**config.mk**
```make
export PLATFORM = asap7
export DESIGN_NAME = uart_pop_receiver
export DESIGN_NICKNAME = d
export VERILOG_FILES = /design/src/rtl/uart_pop_receiver.sv
export SDC_FILE = /design/constraint.sdc
export NUM_CORES = 2
export LEC_CHECK = 0
export ABC_AREA = 1
export ABC_CLOCK_PERIOD_IN_PS = 830
export BUFFER_PORTS_ARGS = -buffer_cell BUFx2_ASAP7_75t_R
export CORE_ASPECT_RATIO = 1.1
export CORE_MARGIN = 1.2
export CORE_UTILIZATION = 67
export CORNER = TC
export CTS_BUF_LIST = BUFx2_ASAP7_75t_R BUFx4_ASAP7_75t_R BUFx8_ASAP7_75t_R
export CTS_CLUSTER_SIZE = 14
export DETAILED_ROUTE_END_ITERATION = 8
export GPL_TIMING_DRIVEN = 0
export HOLD_SLACK_MARGIN = 5.0
export PLACE_DENSITY = 0.92
export SLEW_MARGIN = 10
export SYNTH_ARGS = -nofsm -noshare
export SYNTH_HDL_FRONTEND = slang
export SYNTH_SLANG_ARGS = --single-unit
```
**constraint.sdc**
```tcl
# times in ps, capacitances in fF
create_clock -name clk -period 830 [get_ports clk]
set_clock_uncertainty 10 [all_clocks]
set_input_delay 41.5 -clock clk [delete_from_list [all_inputs] [get_ports clk]]
set_output_delay 41.5 -clock clk [all_outputs]
set_load 2 [all_outputs]
```
**src/rtl/uart_pop_receiver.sv**
```systemverilog
// 8N1 UART receiver that assembles a POP_WIDTH-bit population word from a byte stream.
// A start pulse arms one transfer; done pulses when the final byte lands in population.
module uart_pop_receiver #(
    parameter int CLKS_PER_BIT = 434,
    parameter int POP_WIDTH    = 1500
) (
    input  logic                 clk,
    input  logic                 rst,
    input  logic                 start,
    input  logic                 rx,
    output logic [POP_WIDTH-1:0] population,
    output logic                 done,
    output logic                 busy,
    output logic                 frame_err
);
    localparam int NUM_BYTES = (POP_WIDTH + 7) / 8;
    localparam int SHW       = 8 * NUM_BYTES;
    localparam int TW        = $clog2(CLKS_PER_BIT);
    localparam int CW        = $clog2(NUM_BYTES + 1);
    localparam logic [TW-1:0] HALF_T = TW'(CLKS_PER_BIT / 2);
    localparam logic [TW-1:0] LAST_T = TW'(CLKS_PER_BIT - 1);
    localparam logic [CW-1:0] LAST_B = CW'(NUM_BYTES - 1);

    typedef enum logic [2:0] {B_IDLE, B_START, B_DATA, B_STOP, B_BREAK} bstate_t;
    typedef enum logic {T_IDLE, T_RECV} tstate_t;

    logic                 sync_q, rx_s_q;
    bstate_t              bstate_q, bstate_d;
    logic [TW-1:0]        timer_q, timer_d;
    logic [2:0]           bitidx_q, bitidx_d;
    logic [7:0]           data_q, data_d;
    tstate_t              tstate_q, tstate_d;
    logic [CW-1:0]        cnt_q, cnt_d;
    logic [SHW-1:0]       shadow_q, shadow_d;
    logic [POP_WIDTH-1:0] pop_q, pop_d;
    logic                 done_q, done_d;
    logic                 ferr_q, ferr_d;
    logic                 byte_valid, byte_err;

    // Bit-level framing: start-bit midpoint check, then one sample per bit period.
    always_comb begin
        bstate_d   = bstate_q;
        timer_d    = timer_q + 1'b1;
        bitidx_d   = bitidx_q;
        data_d     = data_q;
        byte_valid = 1'b0;
        byte_err   = 1'b0;
        case (bstate_q)
            B_IDLE: begin
                timer_d = '0;
                if (!rx_s_q) bstate_d = B_START;
            end
            B_START: begin
                if (timer_q == HALF_T) begin
                    timer_d  = '0;
                    bitidx_d = '0;
                    bstate_d = rx_s_q ? B_IDLE : B_DATA;
                end
            end
            B_DATA: begin
                if (timer_q == LAST_T) begin
                    timer_d  = '0;
                    data_d   = {rx_s_q, data_q[7:1]};
                    bitidx_d = bitidx_q + 3'd1;
                    if (bitidx_q == 3'd7) bstate_d = B_STOP;
                end
            end
            B_STOP: begin
                if (timer_q == LAST_T) begin
                    timer_d = '0;
                    if (rx_s_q) begin
                        byte_valid = 1'b1;
                        bstate_d   = B_IDLE;
                    end else begin
                        byte_err = 1'b1;
                        bstate_d = B_BREAK;
                    end
                end
            end
            B_BREAK: begin
                // A line held low after a bad stop bit must not look like a new start bit.
                timer_d = '0;
                if (rx_s_q) bstate_d = B_IDLE;
            end
            default: bstate_d = B_IDLE;
        endcase
    end

    // Transfer control: byte counter, shadow assembly and the population commit.
    always_comb begin
        tstate_d = tstate_q;
        cnt_d    = cnt_q;
        shadow_d = shadow_q;
        pop_d    = pop_q;
        done_d   = 1'b0;
        ferr_d   = ferr_q;
        case (tstate_q)
            T_IDLE: begin
                if (start && !done_q) begin
                    tstate_d = T_RECV;
                    cnt_d    = '0;
                    ferr_d   = 1'b0;
                end
            end
            T_RECV: begin
                if (byte_err) begin
                    ferr_d   = 1'b1;
                    tstate_d = T_IDLE;
                end else if (byte_valid) begin
                    shadow_d[8*cnt_q +: 8] = data_q;
                    cnt_d = cnt_q + 1'b1;
                    if (cnt_q == LAST_B) begin
                        pop_d    = shadow_d[POP_WIDTH-1:0];
                        done_d   = 1'b1;
                        tstate_d = T_IDLE;
                    end
                end
            end
            default: tstate_d = T_IDLE;
        endcase
    end

    always_ff @(posedge clk) begin
        if (rst) begin
            sync_q   <= 1'b1;
            rx_s_q   <= 1'b1;
            bstate_q <= B_IDLE;
            timer_q  <= '0;
            bitidx_q <= '0;
            tstate_q <= T_IDLE;
            cnt_q    <= '0;
            pop_q    <= '0;
            done_q   <= 1'b0;
            ferr_q   <= 1'b0;
        end else begin
            sync_q   <= rx;
            rx_s_q   <= sync_q;
            bstate_q <= bstate_d;
            timer_q  <= timer_d;
            bitidx_q <= bitidx_d;
            tstate_q <= tstate_d;
            cnt_q    <= cnt_d;
            pop_q    <= pop_d;
            done_q   <= done_d;
            ferr_q   <= ferr_d;
        end
    end

    // Datapath holding registers carry no reset; population only ever sees them on done.
    always_ff @(posedge clk) begin
        data_q   <= data_d;
        shadow_q <= shadow_d;
    end

    assign population = pop_q;
    assign done       = done_q;
    assign busy       = (tstate_q == T_RECV);
    assign frame_err  = ferr_q;
endmodule
```
==> summary.txt <==
Timing
  • Period minus WS final: 730.7 ps
  • Final setup fails: 0
  • Rel. slew slack: 0.2657
  • Final Hold Fails: 0
  • Final worst-path cycle share: 0.8803
  • RSZ-0062 raised after global routing: no
  • Max-slew violation count: 0
  • Fmax: 1.369 GHz
  • Worst Tran Pin Value: 235.0 ps
  • Final worst slack: 99.34 ps
  • Post-route setup TNS: 0 ps

Pwr
  • Fraction of power consumed by combinational cells: 0.014
  • Net Switching: 0.001739 W
  • Max VDD drop: 0.001589 V
  • Pint: 0.006276 W
  • Final total power: 0.008018 W
  • Power per cell area: 3194 nW/µm²
  • Sw Ratio: 0.2169
  • Reg power frac: 0.541
  • Power share of the clock group: 0.444
  • P_leak: 2569 nW

Final layout
  • Nets: 19931
  • Share of cells above drive strength 1: 0.1990
  • Area growth from synthesis to layout: 9.594%
  • Filler cells: 15937
  • N_diodes: 0
  • End-of-flow core utilization: 0.7389
  • Most common cell after layout, fill and taps aside: DFFHQNx1
  • Commonest cells after routing, fill and taps aside: 3036 x DFFHQNx1, 2956 x OAI21x1, 2610 x BUFx2, 2481 x NAND2x1, 2009 x AOI21x1

Route
  • Drt pass-1 iters: 6
  • WL M2: 19800 µm
  • DR iter-0 viols: 4395
  • WL final: 87240 µm
  • Via density: 8.952
  • Residual antenna-violating net count after detailed routing: 0
  • Avg WL per Cell: 4.181 µm
  • Vias: 186804
  • M3 WL post-DR: 36210 µm
  • WL M4: 21280 µm
  • DRC: 0

Yosys
  • Yosys reg bits: 3036
  • Synthesized net count: 18062
  • Mapped Area: 2290 µm²
  • Post-synth top flop: DFFHQNx1
  • Yosys warnings: 1
  • Synth async-reset ratio: 0
  • Synthesized area per cell: 0.1268 µm²
  • Synth Instances: 18058
  • Register area share after synthesis: 0.3865
  • Distinct cell type count after synthesis: 36

Floorplan
  • Die X: 58.15 µm
  • Initial Util: 0.6742
  • Height of the die: 63.72 µm
  • I/O Pins: 1507
  • Core area: 3397 µm²
  • FP Rows: 226
  • Die ar.: 3705 µm²

Run
  • Max-cap violations: 0

Clock tree
  • H-tree Lvls: 5
  • Post-CTS setup buffers: 0
  • Clock Tree Buf Depth: 4
  • Worst skew pair latency: 152 ps
  • Root buf cell: BUFx8
  • Clk sinks: 3036
  • CTS tree: built
  • Worst-path clk slew: 16 ps
  • Num CTS Buffers: 347

Critical path
  • Crit path arrival time: 854 ps
  • Maximum fanout along the worst path: 10
  • Critical Path Start Type: flop
  • Setup Crit Path Kind: reg2reg
  • Required @ worst endpoint: 953 ps
  • Crit end category: flop

Global route
  • Tot GR Track Use: 0.2701
  • First-pass GRT wire length: 114700 µm
  • Largest net degree at the start of global routing: 13
  • Vias in the first global route: 154968
  • Gr ovfl total: 0

Run status
  • Status: complete, no violations

Placed design
  • Worst slack at placement: 162.7 ps
  • Global placement routability congestion: 0.8210
  • Port Buffers: 1505
  • Hpwl dp: 70300 µm

Worst hold path
  • Worst hold path type: in2reg
-- per-layer routing --
layer,up-vias,track usage,part of all wire
M1,62107,-,-
M2,97020,0.4790,0.23
M3,21571,0.4814,0.42
M4,5247,0.2290,0.24
M5,816,0.1570,0.10
M6,43,0.006717,0.011
M7,-,0.001441,0.00087
-- per-stage QoR --
| step | hold WS, ps | cells | area [µm²] |
|---|---|---|---|
| finish | 18.14 | 20868 | 2510 |
| floorplan | 35.68 | 18058 | 2290 |
| detailed placement | 41.55 | 20243 | 2420 |
| global route | 15.94 | 20868 | 2510 |
| global placement | 40.89 | 20243 | 2420 |
| CTS | 5.356 | 20868 | 2510 |
-- cells in the mapped netlist, types with 20 or more instances --
cell type	number	area (µm²)
BUFx2	967	70.49
OA21x2	103	10.51
AND5x1	20	2.333
BUFx6f	77	11.23
AND4x1	89	9.083
AO21x1	1005	87.92
NAND2x2	32	4.666
OAI21x1	2956	344.8
AND3x1	165	14.43
AO22x1	77	10.10
INVx2	26	1.516
OR3x1	99	8.661
NOR3x1	125	20.05
NAND3x1	218	34.96
BUFx3	95	8.311
DFFHQNx1	3036	885.3
NAND2x1	2481	217.0
BUFx4f	38	4.432
BUFx4	26	2.654
AND2x2	446	39.02
BUFx5	34	3.966
INVx1	1927	84.29
NOR2x1	1936	169.4
AOI21x1	2009	234.3
-- final timing paths --
kind,to,startpoint,slack [ps],cells after the start
min,sync_q,rx,18,8
min reg2reg,shadow_q[160],shadow_q[160],42,1
max reg2reg,population[872],cnt_q[1],99,11
max,population[872],cnt_q[1],99,11
-- power by group through the flow --
stage / combinational, W / clock [W] / sequential (W)
global placement: 0.000109 / 0 / 0.00448
detailed placement: 0.000110 / 0 / 0.00448
CTS: 0.000111 / 0.00347 / 0.00435
finish: 0.000115 / 0.00356 / 0.00434
floorplan: 0.0000894 / 0 / 0.00448
global route: 0.000116 / 0.00362 / 0.00434
-- kinds of logic (layout without fill, tap and decap cells) --
group                  count (synthesis)  count (layout)  synth area share
AO/OA/AOI/OAI                       6162            6162            0.3010
XOR/XNOR                              13              13         0.0009103
flip-flops                          3036            3036            0.3865
buffers and inverters               3202            5332           0.08290
AND/OR/NAND/NOR                     5645            5645            0.2286
-- state kept, by name (all words and copies together) (netlist names) --
register / cells
population: 1500
data_q: 8
cnt_q: 8
busy: 1
bitidx_q: 3
bstate_q: 3
frame_err: 1
rx_s_q: 1
timer_q: 9
shadow_q: 1500
done: 1
sync_q: 1
-- layout make-up --
type	count	area (µm²)	share of cell area
Clock buffer	554	84.37	0.03361
Inverter	1954	85.92	0.03423
Tap cell	680	19.83	0.007899
Sequential cell	3036	885.3	0.3527
Buffer	1248	104.0	0.04142
Clock inverter	56	4.739	0.001888
Timing Repair Buffer	1520	110.8	0.04414
Multi-Input combinational cell	11820	1215	0.4841
-- what timing repair did --
item / CTS / global route
hold buffers: 15 / 0
gates resized for setup: 0 / 0
endpoints found under the hold margin: 210 / 0
-- worst max-delay path, stage by stage (launching register included) --
cell and delay (ps):
DFFHQNx1 72, AND2x2 42, NAND2x1 25, NOR2x1 37, NOR2x2 58, INVx2 63, NAND2x2 86, BUFx2 92
BUFx2 86, NOR2x1 44, OAI21x1 26, AOI21x1 12
(Power assumes the default switching activity.)
